File: src/rtl/cdb_arbiter.sv
// Round-robin arbiter granting up to NUM_CDB completed FUB results per cycle onto a registered CDB.
// Optional starvation guard enabled by defining CDB_STARVE_GUARD_EN.
module cdb_arbiter #(
    parameter int unsigned NUM_FUB = 4,
    parameter int unsigned NUM_CDB = 2,
    parameter int unsigned DATA_W  = 64,
    parameter int unsigned TAG_W   = 6
`ifdef CDB_STARVE_GUARD_EN
    ,
    parameter int unsigned STARVE_LIMIT = 4
`endif
) (
    input  logic                        clk,
    input  logic                        reset,
    input  logic [NUM_FUB-1:0]          fub_valid,
    input  logic [NUM_FUB*DATA_W-1:0]   fub_result,
    input  logic [NUM_FUB*TAG_W-1:0]    fub_tagDest,
    input  logic                        cdb_flush,
    output logic [NUM_FUB-1:0]          cdb_stall,
    output logic [NUM_CDB-1:0]          cdb_valid,
    output logic [NUM_CDB*TAG_W-1:0]    cdb_tag,
    output logic [NUM_CDB*DATA_W-1:0]   cdb_value
);

    localparam int unsigned PTR_W = (NUM_FUB > 1) ? $clog2(NUM_FUB) : 1;

    logic [PTR_W-1:0]   rr_ptr;
    logic [PTR_W-1:0]   rr_next;
    logic [NUM_FUB-1:0] granted;
    logic [NUM_CDB-1:0] port_vld;
    logic [PTR_W-1:0]   port_src [NUM_CDB];
    logic [TAG_W-1:0]   tag_arr  [NUM_FUB];
    logic [DATA_W-1:0]  res_arr  [NUM_FUB];

    for (genvar g = 0; g < NUM_FUB; g++) begin : g_unpack
        assign tag_arr[g] = fub_tagDest[g*TAG_W +: TAG_W];
        assign res_arr[g] = fub_result[g*DATA_W +: DATA_W];
    end

    // Circular source index: (base + off) mod NUM_FUB, off < NUM_FUB.
    function automatic logic [PTR_W-1:0] wrap_idx(input logic [PTR_W-1:0] base,
                                                  input int unsigned     off);
        int unsigned sum;
        sum = 32'(base) + off;
        if (sum >= NUM_FUB) begin
            sum = sum - NUM_FUB;
        end
        return PTR_W'(sum);
    endfunction

`ifdef CDB_STARVE_GUARD_EN
    localparam int unsigned WCNT_W = 3;

    logic [WCNT_W-1:0]  wait_cnt [NUM_FUB];
    logic [NUM_FUB-1:0] starved;

    for (genvar g = 0; g < NUM_FUB; g++) begin : g_starved
        assign starved[g] = 32'(wait_cnt[g]) >= STARVE_LIMIT;
    end

    // Saturating wait counters: count stalled cycles, clear on transfer or idle.
    always_ff @(posedge clk or posedge reset) begin
        if (reset) begin
            for (int unsigned i = 0; i < NUM_FUB; i++) begin
                wait_cnt[i] <= '0;
            end
        end else begin
            for (int unsigned i = 0; i < NUM_FUB; i++) begin
                if (!fub_valid[i] || !cdb_stall[i]) begin
                    wait_cnt[i] <= '0;
                end else if (wait_cnt[i] != '1) begin
                    wait_cnt[i] <= wait_cnt[i] + WCNT_W'(1);
                end
            end
        end
    end
`endif

    // Grant selection: starved sources first (if enabled), then circular scan from rr_ptr.
    always_comb begin
        int unsigned      n;
        logic [PTR_W-1:0] idx;
        granted  = '0;
        port_vld = '0;
        rr_next  = rr_ptr;
        n        = 0;
        idx      = '0;
        for (int unsigned k = 0; k < NUM_CDB; k++) begin
            port_src[k] = '0;
        end
`ifdef CDB_STARVE_GUARD_EN
        for (int unsigned i = 0; i < NUM_FUB; i++) begin
            if (fub_valid[i] && starved[i] && n < NUM_CDB) begin
                granted[i] = 1'b1;
                for (int unsigned k = 0; k < NUM_CDB; k++) begin
                    if (k == n) begin
                        port_vld[k] = 1'b1;
                        port_src[k] = PTR_W'(i);
                    end
                end
                n = n + 1;
            end
        end
`endif
        for (int unsigned j = 0; j < NUM_FUB; j++) begin
            idx = wrap_idx(rr_ptr, j);
            if (fub_valid[idx] && !granted[idx] && n < NUM_CDB) begin
                granted[idx] = 1'b1;
                for (int unsigned k = 0; k < NUM_CDB; k++) begin
                    if (k == n) begin
                        port_vld[k] = 1'b1;
                        port_src[k] = idx;
                    end
                end
                n       = n + 1;
                rr_next = wrap_idx(idx, 1);
            end
        end
    end

    // Flush and reset block every transfer, including from idle sources.
    assign cdb_stall = (reset || cdb_flush) ? '1 : (fub_valid & ~granted);

    always_ff @(posedge clk or posedge reset) begin
        if (reset) begin
            rr_ptr <= '0;
        end else if (!cdb_flush) begin
            rr_ptr <= rr_next;
        end
    end

    // Broadcast registers; idle ports carry zero tag/value.
    always_ff @(posedge clk or posedge reset) begin
        if (reset) begin
            cdb_valid <= '0;
            cdb_tag   <= '0;
            cdb_value <= '0;
        end else if (cdb_flush) begin
            cdb_valid <= '0;
            cdb_tag   <= '0;
            cdb_value <= '0;
        end else begin
            for (int unsigned k = 0; k < NUM_CDB; k++) begin
                cdb_valid[k]                  <= port_vld[k];
                cdb_tag[k*TAG_W +: TAG_W]     <= port_vld[k] ? tag_arr[port_src[k]] : '0;
                cdb_value[k*DATA_W +: DATA_W] <= port_vld[k] ? res_arr[port_src[k]] : '0;
            end
        end
    end

endmodule

File: config.mk
export PLATFORM = asap7
export DESIGN_NAME = cdb_arbiter
export DESIGN_NICKNAME = d
export VERILOG_FILES = /design/src/rtl/cdb_arbiter.sv
export SDC_FILE = /design/constraint.sdc
export NUM_CORES = 1
export LEC_CHECK = 0
export ABC_AREA = 0
export BUFFER_PORTS_ARGS = -buffer_cell BUFx2_ASAP7_75t_R
export CORE_AREA = 1 1 22 26.4
export CORNER = TC
export DETAILED_ROUTE_END_ITERATION = 16
export DIE_AREA = 0 0 23 27.4
export MAX_ROUTING_LAYER = M5
export PLACE_DENSITY = 0.52
export SYNTH_ARGS = -nofsm -noshare
export SYNTH_HDL_FRONTEND = slang
export SYNTH_SLANG_ARGS = --single-unit
File: constraint.sdc
# times in ps, capacitances in fF
create_clock -name clk -period 490 [get_ports clk]
set_input_delay 98 -clock clk [delete_from_list [all_inputs] [get_ports clk]]
set_output_delay 98 -clock clk [all_outputs]
set_load 0.5 [all_outputs]
==> results of run 1 <==
==> registers in the layout, indices dropped and copies added, names as in the netlist <==
| signal | count |
|---|---|
| cdb_value | 128 |
| cdb_tag | 12 |
| cdb_valid | 2 |
| rr_ptr | 2 |
==> final cells by class <==
cell class | count | area, um^2
multi-input combinational | 791 | 83.1
tap | 186 | 5.42
sequential | 144 | 54.6
clock inverter | 8 | 0.656
clock buffer | 23 | 6.25
inverter | 151 | 6.72
timing repair buffer | 465 | 35.4
fill | 2764 | 328
tie | 144 | 6.30
==> worst reg2reg max path, delay by kind of cell, from the launching register on <==
family | cells | stage delay (ps)
DFF | 1 | 120
buffers and inverters | 1 | 34
AOI/OAI and AO/OA | 4 | 111
and+or+nand+nor | 2 | 186
==> Yosys cell counts, types with 8 or more instances <==
master,instances
INVx1,147
BUFx2,113
OA21x2,8
NAND2x1,10
AO22x1,18
OA211x2,144
BUFx6f,18
AND3x1,141
DFFASRHQNx1,144
AND2x2,9
AO21x1,298
AO22x2,126
BUFx4f,10
==> power by group through the flow <==
stage               registers, uW  clock network [uW]  logic [uW]
floorplan                     459                   0         918
global placement              474                   0        1120
detailed placement            475                   0        1130
CTS                           469                 446        1130
global route                  474                 457        1180
finish                        469                 438        1130
==> worst max-delay path by stage <==
stage	start	end	slack, ps	depth (start not counted)
2_1_floorplan	reset	cdb_tag[0]$_DFF_PP0_	2	1
3_3_place_gp	fub_valid[1]	cdb_value[109]$_DFF_PP0_	65	8
3_5_place_dp	fub_valid[1]	cdb_value[91]$_DFF_PP0_	61	8
4_1_cts	rr_ptr[1]$_DFFE_PP0P_	cdb_stall[0]	50	5
5_1_grt	rr_ptr[1]$_DFFE_PP0P_	cdb_stall[0]	39	5
6_report	rr_ptr[1]$_DFFE_PP0P_	cdb_value[89]$_DFF_PP0_	30	7
==> kinds of logic (layout without fill, tap and decap cells) <==
family / after synthesis / in the layout / share of synthesized area
AO/OA/AOI/OAI: 613 / 613 / 0.428
XOR/XNOR: 1 / 1 / 0.00102
adder cells (fa/ha/maj): 1 / 1 / 0.000835
buffers and inverters: 299 / 647 / 0.124
flip-flops: 144 / 144 / 0.347
other: 1 / 144 / 0.000278
AND/OR/NAND/NOR: 176 / 176 / 0.0988
==> through the flow <==
stage	power [uW]	worst slack, ps	utilization	hold slack [ps]	std cells
floorplan	1380	2.25	-	115	1378
finish	2040	30.0	0.377	27.4	1912
CTS	2050	50.1	0.377	36.2	1912
global route	2110	39.0	0.377	23.1	1912
global placement	1600	65.1	0.364	124	1881
detailed placement	1600	60.6	0.364	125	1881
==> layer usage <==
| layer | GRT usage | vias up | part of all wire | wire, um |
|---|---|---|---|---|
| M7 | - | - | 0 | 0 |
| M6 | - | 0 | 0 | 0 |
| M5 | 0.0500 | 0 | 0.068 | 398 |
| M4 | 0.0359 | 265 | 0.10 | 581 |
| M3 | 0.202 | 1194 | 0.45 | 2640 |
| M2 | 0.242 | 8212 | 0.38 | 2190 |
| M1 | - | 5295 | - | - |
==> qor.yml, run 1 <==
ir_drop_v: 0.00348
via_per_inst: 7.83
fin_skew_ps: 6.48
crit_family: "flip-flops"
core_area_um2: 526
criticalPathCategory: "register to register"
design_area_um2: 198
synth_ff_type: "DFFASRHQNx1"
clkTransAtPathRegs_ps: 14
synth_top_cell_by_area: "DFFASRHQNx1"
die-area_um2: 630
power.clock.fraction: 0.215
mostFrequentLayoutCells: "BUFx2 (432), AO21x1 (298), INVx1 (146)"
initial_core_util: 0.299
endpoint_kind: "register"
powerDensity_nw_per_um2: 10300
power.internal_uw: 1260
post-route-period-util: 0.939
worstSetupStartpointType: "register"
drv_cap: 0
cts_sinks: 144
relSlewSlack: -0.00673
slowest_stage: "DFFASRHQNx1"
p_leak_uw: 0.147
htreeDepth: 4
violations: "max-slew violations"
fmax_mhz: 2170
place_area_um2: 192
grt_max_degree: 101
postSynth.asyncResetShare: 1.00
grt_pass1_vias: 13381
cp_data_arrival_time_ps: 531
routed_wl_um: 5810
cp.required_ps: 561
p_comb_frac: 0.555
via_count: 14966
status: "finished with violations"
dp_hpwl_um: 4000
r2r-end: "cdb_value[89]$_DFF_PP0_"
postCtsSetupBuffers: 0
io_pins: 433
area_growth_pct: 26.2
worstMarginPinSlew_ps: 322
pwr-share-seq: 0.230
finalMaxSlewViolations: 9
hold_path_class: "input port to async pin"
swShare: 0.381
dr.pass1.iters: 4
cts_buffers: 17
tns_ps: 0
cp_common_cell: "AND3x1"
finalSetupViolCount: 0
yosysTopAreaCellShare: 0.347
period_minus_slack_ps: 460
drc: 0
cts_root_buffer: "BUFx8"
ys_types: 34
syn_area_per_cell_um2: 0.127
synthCells: 1235
ant_nets: 0
rsz0062_at_grt: "no"
ys_seq_area_frac: 0.347
grtUsageTotal: 0.140
postCtsResizedCells: 0
drtIter0Drc: 331
clk_latency_ps: 81
ff2ff_setup_slack_ps: 30
row_count: 93
ys_ff_latch: 144
drive_above_1_share: 0.463
cp_slowest_stage_delay_ps: 120
diodes: 0
worst-path-buf-inv: 1
crit_path_cell_trace: "AND3x1, OAI21x1, OA211x2, BUFx6f, AND3x1, AO21x1, AO22x2"
post_drt_wl_per_cell_um: 3.04
die_w_um: 23
grt_pass1_wl_um: 8350
die_h_um: 27.4
cts_tree: "done"
switching_power_uw: 776
clockBufferDepth: 2
io_buffers: 432
yosys-top-cells-area: "DFFASRHQNx1 (35%), AO21x1 (17%), AO22x2 (12%), OA211x2 (11%), AND3x1 (7.8%)"
hold_violations: 0
place_congestion: 0.627
r2r.worst_path.cells: 7
cp_max_fo: 79
final_nets: 2001
holdBufCountCts: 0
syn_area_um2: 157
yosysWarningCount: 1
timing.rr.start: "rr_ptr[1]$_DFFE_PP0P_"
grt_remaining_overflow: 0
mostFrequentLayoutCell: "BUFx2"
Note: power is estimated with default switching activity, not from simulation.
==> run 2: changes to the inputs <==
--- a/config.mk
+++ b/config.mk
@@ -11,8 +11,9 @@
 export CORNER = TC
 export DETAILED_ROUTE_END_ITERATION = 16
 export DIE_AREA = 0 0 23 27.4
+export HOLD_SLACK_MARGIN = 10.0
 export MAX_ROUTING_LAYER = M5
-export PLACE_DENSITY = 0.52
+export PLACE_DENSITY = 0.64
 export SYNTH_ARGS = -nofsm -noshare
 export SYNTH_HDL_FRONTEND = slang
 export SYNTH_SLANG_ARGS = --single-unit
==> qor.yml, run 2 (same netlist as run 1, synthesis figures left out) <==
drc: 0  # unchanged
rsz0062_at_grt: "no"
core_area_um2: 526  # unchanged
post-route-period-util: 0.890  # -0.0489
grt_pass1_wl_um: 8160  # -2.3%
routed_wl_um: 5560  # -4.4%
clk_latency_ps: 79  # -2 ps
post_drt_wl_per_cell_um: 2.91  # -4.4%
power.clock.fraction: 0.220  # +0.005
fin_skew_ps: 4.94  # -1.54 ps
largest_register_ffs: 128  # unchanged
drtIter0Drc: 478  # +44%
hold_path_class: "input port to async pin"
diodes: 0  # unchanged
grt_pass1_vias: 13700  # +2.4%
relSlewSlack: 0.202  # +0.209
holdBufCountCts: 0  # unchanged
htreeDepth: 4  # unchanged
worst_hold_slack_ps: 40.7  # +13.3 ps
slowest_stage: "OA211x2"
worstMarginPinSlew_ps: 255  # -66.8 ps
drv_cap: 0  # unchanged
cp_max_fo: 78  # -1.3%
die-area_um2: 630  # unchanged
p_leak_uw: 0.147  # +0.38%
die_w_um: 23  # unchanged
area_growth_pct: 26.4
cts_tree: "done"
ff2ff_setup_slack_ps: 54  # +24 ps
row_count: 93  # unchanged
finalSetupViolCount: 0  # unchanged
dp_hpwl_um: 3950  # -1.2%
finalMaxSlewViolations: 0  # -9
mostFrequentLayoutCells: "BUFx2 (431), AO21x1 (298), INVx1 (146)"
powerDensity_nw_per_um2: 10300  # +0.11%
grtUsageTotal: 0.135  # -0.00488
postCtsResizedCells: 0  # unchanged
final_nets: 1999  # -0.10%
fmax_mhz: 2290  # +5.5%
wl_m2_um: 1930  # -12%
crit_family: "compound AO/OA/AOI/OAI gates"
largestRegisters: "cdb_value x128, cdb_tag x12"
route.m3.wl_um: 2580  # -2.3%
period_minus_slack_ps: 436  # -24.0 ps
place_congestion: 0.637  # +1.6%
num-fill-cells: 2609  # -5.6%
cts_root_buffer: "BUFx8"
pwr-share-seq: 0.225  # -0.005
endpoint_kind: "register"
io_buffers: 432  # unchanged
clockBufferDepth: 2  # unchanged
die_h_um: 27.4  # unchanged
via_count: 14877  # -0.59%
ant_nets: 0  # unchanged
cp_data_arrival_time_ps: 495  # -36 ps
hold_violations: 0  # unchanged
regMostFlops: "cdb_value"
mostFrequentLayoutCell: "BUFx2"
tns_ps: 0  # unchanged
ir_drop_v: 0.00409  # +17%
swShare: 0.379  # -0.00136
postCtsSetupBuffers: 0  # unchanged
dr.pass1.iters: 4  # unchanged
worstSetupStartpointType: "register"
p_comb_frac: 0.556  # about the same
cts_sinks: 144  # unchanged
switching_power_uw: 775  # -0.10%
cp_slowest_stage_delay_ps: 57  # -63 ps
power.internal_uw: 1270  # +0.48%
drive_above_1_share: 0.463  # about the same
crit_path_cell_trace: "BUFx3, AND3x1, OAI21x1, OA211x2, NAND2x2, BUFx10, AO21x1, AO22x2"
grt_remaining_overflow: 0  # unchanged
clkTransAtPathRegs_ps: 12  # about the same
criticalPathCategory: "register to register"
cp.required_ps: 549  # -12 ps
io_pins: 433  # unchanged
status: "finished, final reports clean"
dr_wl_m4_um: 601  # +3.4%
cts_buffers: 17  # unchanged
grt_max_degree: 79  # -22%
via_per_inst: 7.78  # -0.54%
initial_core_util: 0.299  # unchanged
worst-path-buf-inv: 2  # +1
-- run 2: changes by cell type in the layout (fill, tap and decap cells not counted) --
| cell | change |
|---|---|
| INVx4 | -2 |
| BUFx2 | -1 |
| BUFx10 | +1 |
| INVx5 | +3 |
| BUFx8 | -2 |
| BUFx3 | -7 |
| BUFx6f | +6 |
| INVx6 | +1 |
-- run 2: power groups by stage --
stage	Clock, uW	Sequential, uW	Combinational (uW)
2_1_floorplan	0	459	918
3_3_place_gp	0	466	1120
3_5_place_dp	0	466	1130
4_1_cts	454	460	1130
5_1_grt	468	465	1180
6_report	448	459	1130
-- run 2: through the flow --
stage	total power, uW	utilization	cells	worst slack, ps	area [um^2]
floorplan	1380	-	1378	2.25	163
global route	2120	0.378	1911	56.6	199
finish	2040	0.378	1911	54.0	199
detailed placement	1600	0.364	1879	60.1	192
global placement	1590	0.364	1879	62.8	192
CTS	2050	0.378	1911	89.1	199
-- run 2: final timing paths --
check                                      start                      end  depth (start not counted)
max                        rr_ptr[1]$_DFFE_PP0P_  cdb_value[85]$_DFF_PP0_                          8
min reg2reg                rr_ptr[1]$_DFFE_PP0P_    rr_ptr[1]$_DFFE_PP0P_                          3
max reg2reg                rr_ptr[1]$_DFFE_PP0P_  cdb_value[85]$_DFF_PP0_                          8
min in group clk                       cdb_flush   cdb_valid[0]$_DFF_PP0_                          3
max in group asynchronous                  reset     cdb_tag[5]$_DFF_PP0_                          3
min                                        reset   cdb_valid[1]$_DFF_PP0_                          2
-- run 2: final cells by class --
cell class,instances,area (um^2),share of cell area
multi-input cells,791,83.1,0.418
flip-flops and latches,144,54.6,0.275
repair buffers,463,35.5,0.179
inverters,151,6.72,0.0338
tie cells,144,6.30,0.0317
clock buffers,22,6.24,0.0314
well taps,186,5.42,0.0273
clock inverters,10,0.904,0.00455
-- run 2: worst register-to-register path, stage delays in order, from the launching register on --
cell and delay (ps):
DFFASRHQNx1 54, BUFx3 41, AND3x1 47, OAI21x1 11, OA211x2 57, NAND2x2 26, BUFx10 32, AO21x1 124
AO22x2 24
-- run 2: metal layers --
metal,GRT usage,share of wire,vias up
M2,0.223,0.35,8023
M4,0.0321,0.11,298
M3,0.201,0.46,1264
M7,-,0,-
M5,0.0541,0.079,0
M1,-,-,5292
M6,-,0,0
==> run 3: changes to the inputs <==
--- a/config.mk
+++ b/config.mk
@@ -12,8 +12,7 @@
 export DETAILED_ROUTE_END_ITERATION = 16
 export DIE_AREA = 0 0 23 27.4
 export HOLD_SLACK_MARGIN = 10.0
-export MAX_ROUTING_LAYER = M5
-export PLACE_DENSITY = 0.64
+export PLACE_DENSITY = 0.62
 export SYNTH_ARGS = -nofsm -noshare
 export SYNTH_HDL_FRONTEND = slang
 export SYNTH_SLANG_ARGS = --single-unit
==> constraint.sdc (replaced) <==
# times in ps, capacitances in fF
create_clock -name clk -period 560 [get_ports clk]
set_input_delay 112 -clock clk [delete_from_list [all_inputs] [get_ports clk]]
set_output_delay 112 -clock clk [all_outputs]
set_load 0.5 [all_outputs]
==> qor.yml, run 3 (same netlist as run 1, synthesis figures left out) <==
io_buffers: 432  # unchanged
crit_family: "compound AO/OA/AOI/OAI gates"
dr.pass1.iters: 4  # unchanged
route.m3.wl_um: 2650  # +2.7%
finalSetupViolCount: 0  # unchanged
drc: 0  # unchanged
clk_latency_ps: 79  # about the same
grt_max_degree: 103  # +30%
cp_data_arrival_time_ps: 558  # +63 ps
cts_sinks: 144  # unchanged
relSlewSlack: 0.00739  # -0.195
finalMaxSlewViolations: 0  # unchanged
mostFrequentLayoutCells: "BUFx2 (433), AO21x1 (298), INVx1 (146)"
grtUsageTotal: 0.105  # -0.0295
io_pins: 433  # unchanged
cp_slowest_stage_delay_ps: 132  # +75 ps
p_leak_uw: 0.145  # -1.3%
place_congestion: 0.567  # -11%
routed_wl_um: 5670  # +2.1%
tns_ps: 0  # unchanged
clkTransAtPathRegs_ps: 13  # about the same
diodes: 0  # unchanged
hold_violations: 0  # unchanged
grt_pass1_vias: 13748  # +0.35%
rsz0062_at_grt: "no"
worst_hold_slack_ps: 57.5  # +16.8 ps
core_area_um2: 526  # unchanged
wl_m2_um: 1840  # -4.5%
via_count: 14984  # +0.72%
clockBufferDepth: 2  # unchanged
endpoint_kind: "register"
num-fill-cells: 2654  # +1.7%
hold_path_class: "input port to async pin"
row_count: 93  # unchanged
grt_remaining_overflow: 0  # unchanged
regMostFlops: "cdb_value"
crit_path_cell_trace: "AND3x1, OAI21x1, OA211x2, NAND2x2, BUFx10, AO21x1, AO22x2"
dr_wl_m4_um: 666  # +11%
drtIter0Drc: 436  # -8.8%
cts_buffers: 17  # unchanged
largest_register_ffs: 128  # unchanged
die-area_um2: 630  # unchanged
dp_hpwl_um: 3910  # -1.1%
grt_pass1_wl_um: 8230  # +0.83%
status: "finished, final reports clean"
largestRegisters: "cdb_value x128, cdb_tag x12"
utilization: 0.376  # -0.00224
criticalPathCategory: "register to register"
period_minus_slack_ps: 499  # +63.2 ps
powerDensity_nw_per_um2: 9000  # -12%
holdBufCountCts: 0  # unchanged
ir_drop_v: 0.00326  # -20%
post_drt_wl_per_cell_um: 2.98  # +2.5%
htreeDepth: 4  # unchanged
cp_max_fo: 88  # +13%
slowest_stage: "DFFASRHQNx1"
fmax_mhz: 2000  # -13%
fin_cells: 1903  # -0.42%
dp.cells: 1872  # -0.37%
finalPower_uw: 1780  # -13%
postCtsSetupBuffers: 0  # unchanged
cts_root_buffer: "BUFx8"
post-route-period-util: 0.891  # +0.00158
drv_cap: 0  # unchanged
cts_tree: "done"
mostFrequentLayoutCell: "BUFx2"
area_growth_pct: 25.7
ant_nets: 0  # unchanged
fin_skew_ps: 5.62  # +0.681 ps
cp.required_ps: 619  # +70 ps
worstMarginPinSlew_ps: 318  # +62.2 ps
postCtsResizedCells: 0  # unchanged
die_h_um: 27.4  # unchanged
worstSetupStartpointType: "register"
final_nets: 1992  # -0.35%
via_per_inst: 7.87  # +1.1%
die_w_um: 23  # unchanged
worst-path-buf-inv: 1  # -1
drive_above_1_share: 0.460  # -0.00250
initial_core_util: 0.299  # unchanged
[run 3: cell count changes in the layout (fill, tap and decap cells not counted), sizes merged]
| cell | previous run | this run |
|---|---|---|
| INV | 161 | 158 |
| BUF | 485 | 480 |
[run 3: area by class of cell]
cell class	instances	area, um^2	area share
Clock buffer	24	6.39	0.0323
Clock inverter	7	0.598	0.00303
Inverter	151	6.72	0.0340
Multi-Input combinational cell	791	83.1	0.420
Sequential cell	144	54.6	0.276
Tap cell	186	5.42	0.0275
Tie cell	144	6.30	0.0319
Timing Repair Buffer	456	34.5	0.175
[run 3: report_power, final]
part | switching [uW] | leakage [uW] | total [uW] | internal, uW
clock | 143 | 0.0106 | 386 | 243
sequential | 41.8 | 0.0224 | 414 | 372
combinational | 490 | 0.112 | 977 | 488
total | 674 | 0.145 | 1780 | 1100
[run 3: per-stage QoR]
| stage | area, um^2 | setup WS (ps) |
|---|---|---|
| after floorplan | 163 | 58.3 |
| after global placement | 191 | 102 |
| after detailed placement | 191 | 109 |
| after CTS | 198 | 79.0 |
| after global routing | 198 | 63.6 |
| final | 198 | 60.8 |
[run 3: metal layers]
layer | share of wire | up-vias | global-route usage
M7 | 0 | - | 0
M2 | 0.33 | 8070 | 0.215
M3 | 0.47 | 1312 | 0.206
M5 | 0.090 | 2 | 0.0614
M1 | - | 5277 | -
M6 | 0 | 0 | 0
M4 | 0.12 | 323 | 0.0374
[run 3: path summary, 6_finish.rpt]
check / startpoint / end / slack (ps) / cells after the start
max in group asynchronous: reset / cdb_value[23]$_DFF_PP0_ / 352 / 3
min reg2reg: rr_ptr[1]$_DFFE_PP0P_ / rr_ptr[1]$_DFFE_PP0P_ / 134 / 2
min: reset / cdb_valid[1]$_DFF_PP0_ / 58 / 2
max: rr_ptr[1]$_DFFE_PP0P_ / cdb_value[110]$_DFF_PP0_ / 61 / 7
max reg2reg: rr_ptr[1]$_DFFE_PP0P_ / cdb_value[110]$_DFF_PP0_ / 61 / 7
min in group clk: cdb_flush / cdb_valid[0]$_DFF_PP0_ / 70 / 3
[run 3: worst register-to-register path, delay by kind of cell, from the launching register on]
family,cells,stage delay (ps)
buf+inv,1,30
compound gates,4,237
flops,1,132
simple gates,2,80
